===== src/rtl/program_sequencer.sv =====
// program_sequencer
//   Program counter for the 8b computer: increment with configurable wrap,
//   absolute jump, flag-conditional jump and a hardware return-address stack
//   for CALL/RET. One action is taken per rising edge. Priority order is
//   RET > CALL > J > JR > (JC & cond) > CE > hold. JR is present only when
//   REL_JUMP_EN is defined.
//
//   Optional feature macro: REL_JUMP_EN
//     Adds input JR. JR adds bus to PC, treating bus as a two's-complement
//     offset. The result is truncated to PC_WIDTH bits, and no MAX_ADDR wrap
//     is applied.
//
//   Parameters
//     PC_WIDTH     width of PC, bus and stack entries
//     MAX_ADDR     highest address reached by CE; a CE at or above it wraps to 0
//     STACK_DEPTH  number of return-address entries (>= 1)
//
//   Ports
//     clk          system clock, rising edge
//     rst          synchronous active-high reset
//     CE           increment PC
//     J            unconditional jump, PC <= bus
//     JC, cond     conditional jump, taken only when cond = 1
//     CALL         push PC, then PC <= bus
//     RET          pop top of stack into PC
//     bus          jump/call target (or relative offset for JR)
//     JR           relative jump (REL_JUMP_EN only)
//     PC           registered program counter
//     sp           number of valid stack entries
//     stack_full   sp == STACK_DEPTH
//     stack_empty  sp == 0
//     ovf          sticky: CALL attempted while full
//     unf          sticky: RET attempted while empty
module program_sequencer #(
  parameter int unsigned PC_WIDTH    = 8,
  parameter int unsigned MAX_ADDR    = 15,
  parameter int unsigned STACK_DEPTH = 4,
  localparam int unsigned SP_W       = $clog2(STACK_DEPTH + 1)
) (
  input  logic                clk,
  input  logic                rst,
  input  logic                CE,
  input  logic                J,
  input  logic                JC,
  input  logic                cond,
  input  logic                CALL,
  input  logic                RET,
  input  logic [PC_WIDTH-1:0] bus,
`ifdef REL_JUMP_EN
  input  logic                JR,
`endif
  output logic [PC_WIDTH-1:0] PC,
  output logic [SP_W-1:0]     sp,
  output logic                stack_full,
  output logic                stack_empty,
  output logic                ovf,
  output logic                unf
);

  // Sized to the full sp range so sp indexes it without width adaptation;
  // entries at or above STACK_DEPTH are never written or read.
  logic [PC_WIDTH-1:0] stack [2**SP_W];

  logic [PC_WIDTH-1:0] pc_nxt;
  logic [SP_W-1:0]     sp_nxt;
  logic                ovf_nxt;
  logic                unf_nxt;
  logic                push;
  logic [PC_WIDTH-1:0] stack_top;

  // Unsigned increment with wrap: anything at or above MAX_ADDR returns to 0,
  // including a PC that was loaded beyond MAX_ADDR by a jump.
  function automatic logic [PC_WIDTH-1:0] inc_wrap(input logic [PC_WIDTH-1:0] v);
    return (v >= PC_WIDTH'(MAX_ADDR)) ? '0 : v + PC_WIDTH'(1);
  endfunction

`ifdef REL_JUMP_EN
  // Two's-complement add; the carry out is discarded so the result wraps
  // modulo 2**PC_WIDTH rather than at MAX_ADDR.
  function automatic logic [PC_WIDTH-1:0] rel_target(input logic [PC_WIDTH-1:0] base,
                                                     input logic [PC_WIDTH-1:0] off);
    logic signed [PC_WIDTH-1:0] soff;
    logic signed [PC_WIDTH-1:0] sbase;
    soff  = $signed(off);
    sbase = $signed(base);
    return $unsigned(sbase + soff);
  endfunction
`endif

  assign stack_full  = (sp == SP_W'(STACK_DEPTH));
  assign stack_empty = (sp == '0);
  assign stack_top   = stack[sp - SP_W'(1)];

  always_comb begin
    pc_nxt  = PC;
    sp_nxt  = sp;
    ovf_nxt = ovf;
    unf_nxt = unf;
    push    = 1'b0;
    // A rejected RET/CALL still owns the edge; lower strobes are ignored.
    if (RET) begin
      if (stack_empty) begin
        unf_nxt = 1'b1;
      end else begin
        pc_nxt = stack_top;
        sp_nxt = sp - SP_W'(1);
      end
    end else if (CALL) begin
      if (stack_full) begin
        ovf_nxt = 1'b1;
      end else begin
        push   = 1'b1;
        pc_nxt = bus;
        sp_nxt = sp + SP_W'(1);
      end
    end else if (J) begin
      pc_nxt = bus;
`ifdef REL_JUMP_EN
    end else if (JR) begin
      pc_nxt = rel_target(PC, bus);
`endif
    end else if (JC && cond) begin
      pc_nxt = bus;
    end else if (CE) begin
      pc_nxt = inc_wrap(PC);
    end
  end

  // Registered control state; all updates appear one cycle after the strobe.
  always_ff @(posedge clk) begin
    if (rst) begin
      PC  <= '0;
      sp  <= '0;
      ovf <= 1'b0;
      unf <= 1'b0;
    end else begin
      PC  <= pc_nxt;
      sp  <= sp_nxt;
      ovf <= ovf_nxt;
      unf <= unf_nxt;
    end
  end

  // Return-address storage: data only, never reset. The pushed value is the
  // current PC, which already points past the CALL.
  always_ff @(posedge clk) begin
    if (push && !rst) begin
      stack[sp] <= PC;
    end
  end

endmodule


===== config.mk =====
export PLATFORM = asap7
export DESIGN_NAME = program_sequencer
export DESIGN_NICKNAME = d
export VERILOG_FILES = /design/src/rtl/program_sequencer.sv
export SDC_FILE = /design/constraint.sdc
export NUM_CORES = 1
export LEC_CHECK = 0
export ABC_CLOCK_PERIOD_IN_PS = 470
export BUFFER_PORTS_ARGS = -buffer_cell BUFx2_ASAP7_75t_R
export CAP_MARGIN = 25
export CORE_MARGIN = 2
export CORE_UTILIZATION = 62
export CORNER = WC
export CTS_BUF_LIST = BUFx4_ASAP7_75t_R BUFx8_ASAP7_75t_R
export CTS_CLUSTER_DIAMETER = 50
export DETAILED_ROUTE_END_ITERATION = 10
export PLACE_DENSITY = 0.81
export SETUP_SLACK_MARGIN = 15.0
export SLEW_MARGIN = 25
export SYNTH_ARGS = -nofsm -noshare
export SYNTH_HDL_FRONTEND = slang
export SYNTH_SLANG_ARGS = --single-unit

===== constraint.sdc =====
# times in ps, capacitances in fF
create_clock -name clk -period 470 [get_ports clk]
set_input_delay 23.5 -clock clk [delete_from_list [all_inputs] [get_ports clk]]
set_output_delay 23.5 -clock clk [all_outputs]
set_load 1 [all_outputs]

==> impl_metrics.env, run 1 <==
export IMPL_postSynthCellCount=400
export IMPL_tns_ps=0
export IMPL_min_path_cells=4
export IMPL_max_stage_delay_ps=113
export IMPL_area_growth_synth_to_final_pct=7.23
export IMPL_hold_violations=0
export IMPL_rrSetupSlack_ps=32
export IMPL_wl_um=990
export IMPL_cap_viol_max_count=0
export IMPL_rsz0062_at_grt="no"
export IMPL_syn_area_um2=52.3
export IMPL_clock_sinks=69
export IMPL_worstSetupPathType="reg2reg"
export IMPL_dieArea_um2=174
export IMPL_crit_family="buffers and inverters"
export IMPL_required_ps=540
export IMPL_fillers=430
export IMPL_grt_usage_pct=6.89
export IMPL_gr_total_overflow=0
export IMPL_cts_reportedPaths_clkPinSlew_ps=33
export IMPL_fp_dieW_um=13.2
export IMPL_timing_rr_start="sp[0]"
export IMPL_cp_arrival_ps=508
export IMPL_drc=0
export IMPL_post_cts_setup_buffers=0
export IMPL_htree_levels=3
export IMPL_wirelength_m2_um=384
export IMPL_ys_warn_count=2
export IMPL_async_flop_share_pct=0
export IMPL_cpMaxStageDelayCell="DFFHQNx1"
export IMPL_root_buffer="BUFx4"
export IMPL_fmax_ghz=2.28
export IMPL_total_power_mw=0.331
export IMPL_synth_top_cell_area_share_pct=38.5
export IMPL_ios=31
export IMPL_cts_buffer_depth=2
export IMPL_nNetsFinal=441
export IMPL_layout_cells_non_filler=496
export IMPL_post_route_period_util_pct=93.1
export IMPL_hold_path_endpoint="PC[3]"
export IMPL_timing_final_max_slew_violations=0
export IMPL_grt_pass1_vias=3217
export IMPL_tightest_slew_ps=173
export IMPL_yosys_top_cells_area="DFFHQNx1 (39%), NAND2x1 (11%), OA21x2 (9.4%)"
export IMPL_wl_m3_um=489
export IMPL_outcome="complete, no violations"
export IMPL_setup_viol=0
export IMPL_startpoint_type="register"
export IMPL_rows=33
export IMPL_io_buffers=30
export IMPL_mostFrequentLayoutCells="DFFHQNx1 (68), NAND2x1 (67), OA21x2 (48), BUFx2 (47), INVx1 (29)"
export IMPL_syn_num_nets=416
export IMPL_first_iter_violations=65
export IMPL_synth_area_per_cell_um2=0.131
export IMPL_wl_per_cell_um=2.00
export IMPL_cts_inserted_buffers=9
export IMPL_leakagePower_nw=691
export IMPL_dpl_hpwl_um=737
export IMPL_ys_types=31
export IMPL_synth_top_cell_by_area="DFFHQNx1"
export IMPL_yosysSeqAreaShare_pct=38.5
export IMPL_grt_pass1_wl_mm=1.58
export IMPL_drive_above_1_share_pct=41.6
export IMPL_cp_max_fo=16
export IMPL_synth_main_ff_cell="DFFHQNx1"
export IMPL_hold_start="bus[3]"
export IMPL_path_buf_inv=3
export IMPL_power_density_nw_per_um2=5910
export IMPL_fin_skew_ps=6.02
export IMPL_first_pass_iters=4
export IMPL_worst_skew_pair_late_latency_ps=91
export IMPL_core_area_um2=81.3
export IMPL_slew_headroom_pct=46.0
export IMPL_r2r_cells=6
export IMPL_num_vias=3542
export IMPL_diodes=0
export IMPL_die_h_um=13.2
export IMPL_final_util_pct=68.9
export IMPL_ant_nets=0
export IMPL_critPathCaptureType="register"
export IMPL_period_minus_slack_ps=438
export IMPL_mostFrequentLayoutCell="DFFHQNx1"
export IMPL_wl_m4_um=95
export IMPL_grt_max_degree=17
export IMPL_globalplace_congestion=0.569
export IMPL_viasPerCell=7.14
export IMPL_crit_chain="INVx1 > BUFx2 > OR4x1 > BUFx3 > NAND2x1 > OA21x2"
export IMPL_tritoncts="built"
export IMPL_initial_utilization_pct=64.3
export IMPL_r2r_end="stack[6][5]"
export IMPL_placedCellCount=477
export IMPL_hp_class="in2reg"
export IMPL_peakVddDrop_mv=1.72
export IMPL_synth_seq_cells=69
[report_power, final]
group / leakage [nW] / switching (mW) / internal (mW) / total, mW
Combinational: 449 / 0.0290 / 0.0359 / 0.0654
Clock: 25.3 / 0.0480 / 0.0407 / 0.0887
Sequential: 217 / 0.0135 / 0.163 / 0.177
[kinds of logic (layout without fill, tap and decap cells)]
family | Yosys count | in the layout | synth area share, %
XOR/XNOR | 3 | 3 | 0.921
AND/OR/NAND/NOR | 126 | 126 | 21.9
buffers and inverters | 68 | 98 | 9.71
AO/OA/AOI/OAI | 134 | 134 | 29.0
flip-flops | 69 | 69 | 38.5
[worst register-to-register path, delay by kind of cell (launching register included)]
| kind | cells | stage delay, ps |
|---|---|---|
| flip-flops | 1 | 113 |
| AND/OR/NAND/NOR | 2 | 86 |
| buffers and inverters | 3 | 184 |
| AO/OA/AOI/OAI | 1 | 35 |
[area by class of cell]
cell class | instances | area [um2] | share of cell area (%)
multi-input cells | 263 | 27.1 | 48.3
inverters | 29 | 1.27 | 2.26
clock inverters | 4 | 0.277 | 0.494
repair buffers | 53 | 4.07 | 7.26
clock buffers | 12 | 1.30 | 2.32
flip-flops and latches | 69 | 20.1 | 35.9
well taps | 66 | 1.92 | 3.43
[sequential cells by signal, indices dropped and copies added, names as in the netlist]
register	cells
sp	3
unf	1
PC	8
ovf	1
stack	56
[worst max-delay path by stage]
| stage | from | endpoint | slack [ps] | cells after the start |
|---|---|---|---|---|
| after global placement | sp[1] | PC[6] | 44 | 5 |
| after CTS | sp[0] | stack[6][5] | 35 | 6 |
| after floorplan | sp[1] | stack[7][0] | 65 | 7 |
| after global routing | sp[0] | stack[6][5] | 17 | 6 |
| final | sp[0] | stack[6][5] | 32 | 6 |
| after detailed placement | sp[0] | stack[6][5] | 38 | 6 |
[synthesized netlist by cell type, drive strengths merged, types with 4 or more instances]
| master | number |
|---|---|
| AND3 | 6 |
| OA21 | 48 |
| AOI21 | 17 |
| OR3 | 10 |
| OAI22 | 8 |
| OR4 | 4 |
| DFFHQN | 69 |
| OAI21 | 4 |
| NAND2 | 68 |
| AND4 | 6 |
| OA211 | 23 |
| AO21 | 23 |
| BUF | 39 |
| AND2 | 25 |
| INV | 29 |
| OR2 | 4 |
[layer usage]
metal	GRT usage (%)	part of all wire [%]	vias up
M7	0	0	-
M6	0	0	0
M5	1.90	2.0	0
M4	2.35	9.6	28
M3	13.6	49	188
M2	15.6	39	1924
M1	-	-	1402
[stage by stage]
stage	worst slack, ps	cell area [um2]	hold slack [ps]
detailed placement	38.0	54.2	71.6
global placement	44.3	54.2	70.5
floorplan	65.4	52.3	52.1
finish	32.3	56.0	3.41
global route	16.6	56.0	0.583
CTS	35.1	56.0	1.98
[repair_timing]
item / in CTS / in global routing
hold buffers: 3 / 0
endpoints found under the hold margin: 4 / 0
gates resized for setup: 0 / 0
Power figures use the tool's default switching activity.
==> run 2, diff against run 1 <==
ABC_CLOCK_PERIOD_IN_PS = 370   (was 470)
CORE_UTILIZATION = 56   (was 62)
PLACE_DENSITY = 0.77   (was 0.81)
clock period = 370 ps   (was 470 ps; I/O delays follow)
==> impl_metrics.env, run 2 (synthesized netlist as in run 1, its figures left out) <==
export IMPL_cap_viol_max_count=0
export IMPL_gr_total_overflow=0
export IMPL_cp_arrival_ps=476
export IMPL_path_buf_inv=2
export IMPL_peakVddDrop_mv=3.19
export IMPL_core_area_um2=90.3
export IMPL_cts_inserted_buffers=9
export IMPL_tns_ps=-251
export IMPL_wl_per_cell_um=2.00
export IMPL_num_vias=3773
export IMPL_startpoint_type="register"
export IMPL_drc=0
export IMPL_period_minus_slack_ps=389
export IMPL_internal_power_mw=0.309
export IMPL_p_clk_share_pct=25.3
export IMPL_seqPwrFrac_pct=51.6
export IMPL_clock_sinks=69
export IMPL_fp_dieW_um=13.7
export IMPL_nNetsFinal=481
export IMPL_largest_reg_flops=56
export IMPL_htree_levels=3
export IMPL_drive_above_1_share_pct=50.6
export IMPL_dpl_hpwl_um=770
export IMPL_fin_skew_ps=6.30
export IMPL_diodes=0
export IMPL_p_sw_share_pct=28.1
export IMPL_first_iter_violations=100
export IMPL_regMostFlops="stack"
export IMPL_globalplace_congestion=0.561
export IMPL_setup_slack_ps=-19.2
export IMPL_cts_reportedPaths_clkPinSlew_ps=34
export IMPL_setup_viol=31
export IMPL_grt_max_degree=17
export IMPL_pwr_share_comb_pct=23.1
export IMPL_wl_mm=1.08
export IMPL_power_density_nw_per_um2=7020
export IMPL_initial_utilization_pct=57.9
export IMPL_mostFrequentLayoutCell="DFFHQNx1"
export IMPL_viasPerCell=6.99
export IMPL_rsz0062_at_grt="yes"
export IMPL_multiInputGateArea_um2=28.1
export IMPL_cpMostUsedCell="OA211x2"
export IMPL_mostFrequentLayoutCells="DFFHQNx1 (68), BUFx2 (59), NAND2x1 (54), OA21x2 (48), INVx1 (27)"
export IMPL_tightest_slew_ps=99.2
export IMPL_io_buffers=30
export IMPL_violations="negative setup slack"
export IMPL_area_growth_synth_to_final_pct=17.5
export IMPL_required_ps=457
export IMPL_worst_skew_pair_late_latency_ps=91
export IMPL_first_pass_iters=4
export IMPL_placedCellCount=504
export IMPL_cp_max_fo=6
export IMPL_grt_pass1_wl_mm=1.73
export IMPL_cts_buffer_depth=2
export IMPL_cpMaxStageDelayCell="DFFHQNx1"
export IMPL_ios=31
export IMPL_critPathCaptureType="register"
export IMPL_outcome="finished with violations"
export IMPL_ant_nets=0
export IMPL_worstSetupPathType="reg2reg"
export IMPL_fillers=477
export IMPL_switchingPower_mw=0.121
export IMPL_rrSetupSlack_ps=-19
export IMPL_fmax_ghz=2.57
export IMPL_root_buffer="BUFx4"
export IMPL_top_regs="stack x56, PC x8, sp x3"
export IMPL_hp_class="in2reg"
export IMPL_slew_headroom_pct=69.0
export IMPL_layout_cells_non_filler=540
export IMPL_grt_pass1_vias=3513
export IMPL_hold_violations=0
export IMPL_post_route_period_util_pct=105
export IMPL_crit_chain="INVx2 > BUFx6f > OA211x2 > OA211x2 > AO221x1 > OA211x2"
export IMPL_timing_final_max_slew_violations=0
export IMPL_place_ws_ps=-21.2
export IMPL_die_h_um=13.7
export IMPL_crit_family="compound AO/OA/AOI/OAI gates"
export IMPL_max_stage_delay_ps=116
export IMPL_whs_ps=5.74
export IMPL_grt_usage_pct=7.23
export IMPL_tritoncts="built"
export IMPL_leakagePower_nw=819
export IMPL_dieArea_um2=187
export IMPL_rows=35
export IMPL_regArea_um2=20.1
export IMPL_final_util_pct=68.0
==> run 2: final cells by class <==
cell class / instances / share of cell area [%]
clock buffer: 10 / 1.78
clock inverter: 6 / 0.736
inverter: 29 / 2.21
multi-input combinational: 264 / 45.7
sequential: 69 / 32.8
tap: 70 / 3.32
timing repair buffer: 92 / 13.5
==> run 2: timing repair <==
item	in CTS	in global routing
hold buffers	2	0
setup buffers	8	5
setup endpoints to repair	50	67
resized for setup	19	17
pin swaps	13	3
gates cloned	4	1
endpoints found under the hold margin	4	0
==> run 2: stage by stage <==
| stage | cell area [um2] | power (mW) |
|---|---|---|
| floorplan | 53.9 | 0.304 |
| global placement | 57.0 | 0.320 |
| detailed placement | 57.0 | 0.321 |
| CTS | 60.4 | 0.431 |
| global route | 61.4 | 0.443 |
| finish | 61.4 | 0.431 |
==> run 2: tightest hold or removal path: stages <==
cell and delay [ps]:
BUFx2 23, AO32x1 29, OA211x2 47
==> run 2: path summary, 6_finish.rpt <==
check / from / end / depth (start not counted)
worst max-delay path: sp[0] / PC[6] / 6
worst max register to register: sp[0] / PC[6] / 6
worst min register to register: stack[1][5] / stack[1][5] / 1
worst min-delay path: bus[4] / PC[4] / 3
==> run 2: layer usage <==
metal,GRT usage [%],vias to the layer above,wire length (um)
M7,0,-,0
M6,0,0,0
M5,1.70,0,22
M4,2.35,31,119
M3,14.8,214,530
M2,16.2,2043,408
M1,-,1485,-
==> run 2: power groups by stage <==
stage                     sequential (mW)  clock [mW]  combinational (mW)
final                               0.223       0.109              0.0995
after global routing                0.224       0.115               0.104
after CTS                           0.223       0.110              0.0983
after detailed placement            0.228           0              0.0929
after global placement              0.228           0              0.0918
after floorplan                     0.226           0              0.0779
==> run 3, diff against run 2 <==
MAX_ROUTING_LAYER = M5   (was not set)
==> impl_metrics.env, run 3 (synthesized netlist as in run 1, its figures left out) <==
export IMPL_path_buf_inv=1
export IMPL_num_vias=3692
export IMPL_globalplace_congestion=0.615
export IMPL_ant_nets=0
export IMPL_mostFrequentLayoutCell="DFFHQNx1"
export IMPL_cap_viol_max_count=0
export IMPL_min_path_cells=3
export IMPL_largest_reg_flops=56
export IMPL_dieArea_um2=187
export IMPL_cp_arrival_ps=477
export IMPL_r2r_end="PC[2]"
export IMPL_nNetsFinal=477
export IMPL_crit_chain="NAND2x2 > XNOR2x2 > BUFx6f > OA211x2 > AO21x1 > OA31x2"
export IMPL_first_pass_iters=4
export IMPL_root_buffer="BUFx4"
export IMPL_die_h_um=13.7
export IMPL_core_area_um2=90.3
export IMPL_outcome="finished with violations"
export IMPL_ios=31
export IMPL_cpMaxStageDelayCell="DFFHQNx2"
export IMPL_fmax_ghz=2.56
export IMPL_crit_family="compound AO/OA/AOI/OAI gates"
export IMPL_hold_start="bus[5]"
export IMPL_leakagePower_nw=811
export IMPL_hp_class="in2reg"
export IMPL_tightest_slew_ps=113
export IMPL_htree_levels=3
export IMPL_place_ws_ps=-19.7
export IMPL_tritoncts="built"
export IMPL_setup_worst_path_start="sp[1]"
export IMPL_regMostFlops="stack"
export IMPL_drive_above_1_share_pct=50.2
export IMPL_peakVddDrop_mv=2.71
export IMPL_gr_total_overflow=0
export IMPL_top_regs="stack x56, PC x8, sp x3"
export IMPL_rows=35
export IMPL_setup_viol=33
export IMPL_cp_max_fo=5
export IMPL_timing_final_max_slew_violations=0
export IMPL_fp_dieW_um=13.7
export IMPL_grt_usage_pct=9.35
export IMPL_dpl_hpwl_um=767
export IMPL_grt_pass1_vias=3497
export IMPL_rsz0062_at_grt="yes"
export IMPL_wl_m3_um=542
export IMPL_cts_buffer_depth=2
export IMPL_drc=0
export IMPL_wl_m4_um=111
export IMPL_grt_max_degree=17
export IMPL_r2r_cells=6
export IMPL_max_stage_delay_ps=124
export IMPL_startpoint_type="register"
export IMPL_rrSetupSlack_ps=-20
export IMPL_initial_utilization_pct=57.9
export IMPL_fin_skew_ps=6.59
export IMPL_fin_area_um2=61.2
export IMPL_setup_slack_ps=-20.0
export IMPL_tns_ps=-251
export IMPL_mostFrequentLayoutCells="DFFHQNx1 (68), BUFx2 (59), NAND2x1 (55), OA21x2 (48), INVx1 (26)"
export IMPL_violations="negative setup slack"
export IMPL_whs_ps=5.41
export IMPL_worst_skew_pair_late_latency_ps=93
export IMPL_wirelength_m2_um=405
export IMPL_post_route_period_util_pct=105
export IMPL_grt_pass1_wl_mm=1.72
export IMPL_period_minus_slack_ps=390
export IMPL_dpl_cell_area_um2=57.0
export IMPL_hold_path_endpoint="PC[5]"
export IMPL_diodes=0
export IMPL_viasPerCell=6.89
export IMPL_area_growth_synth_to_final_pct=17.2
export IMPL_required_ps=457
export IMPL_hold_violations=0
export IMPL_critPathCaptureType="register"
export IMPL_io_buffers=30
export IMPL_final_util_pct=67.8
export IMPL_power_density_nw_per_um2=7150
export IMPL_timing_rr_start="sp[1]"
export IMPL_wl_mm=1.08
export IMPL_first_iter_violations=125
export IMPL_worstSetupPathType="reg2reg"
export IMPL_clock_sinks=69
export IMPL_wl_per_cell_um=2.02
export IMPL_cts_inserted_buffers=9
export IMPL_slew_headroom_pct=64.6
export IMPL_cts_reportedPaths_clkPinSlew_ps=35
## run 3: worst reg2reg max path, stage by stage, from the launching register on
cell      delay, ps
DFFHQNx2        124
NAND2x2          33
XNOR2x2          71
BUFx6f           31
OA211x2          51
AO21x1           39
OA31x2           38
## run 3: final cells by class
| class | count | area (um2) |
|---|---|---|
| Multi-Input combinational cell | 264 | 27.9 |
| Sequential cell | 69 | 20.1 |
| Tap cell | 70 | 2.04 |
| Clock buffer | 11 | 1.27 |
| Fill cell | 479 | 29.1 |
| Clock inverter | 5 | 0.408 |
| Timing Repair Buffer | 88 | 8.09 |
| Inverter | 29 | 1.34 |
## run 3: how the worst max path moves through the flow
stage | depth (start not counted) | to
after floorplan | 7 | PC[6]
after global placement | 6 | PC[6]
after detailed placement | 7 | PC[1]
after CTS | 6 | PC[2]
after global routing | 7 | PC[1]
final | 6 | PC[2]
## run 3: stage by stage
step,instances,power (mW)
5_1_grt,536,0.450
3_5_place_dp,504,0.321
6_report,536,0.438
4_1_cts,530,0.437
2_1_floorplan,400,0.304
3_3_place_gp,504,0.320
## run 3: power breakdown
part           switching, mW  internal, mW
clock                 0.0631        0.0533
combinational         0.0434        0.0550
sequential            0.0149         0.207
## run 3: what timing repair did
item | CTS | global route
pin swaps | 16 | 8
setup buffers | 5 | 3
gates cloned | 3 | 2
hold endpoints to repair | 4 | 1
resized for setup | 16 | 17
hold buffers | 2 | 1
endpoints found under the setup margin | 51 | 61
## run 3: per-layer routing
layer,vias to the layer above,GRT usage [%],share of wire [%]
M7,-,-,0
M6,0,-,0
M5,0,1.70,2.0
M4,31,2.59,10
M3,187,14.9,50
M2,1997,15.5,37
M1,1477,-,-
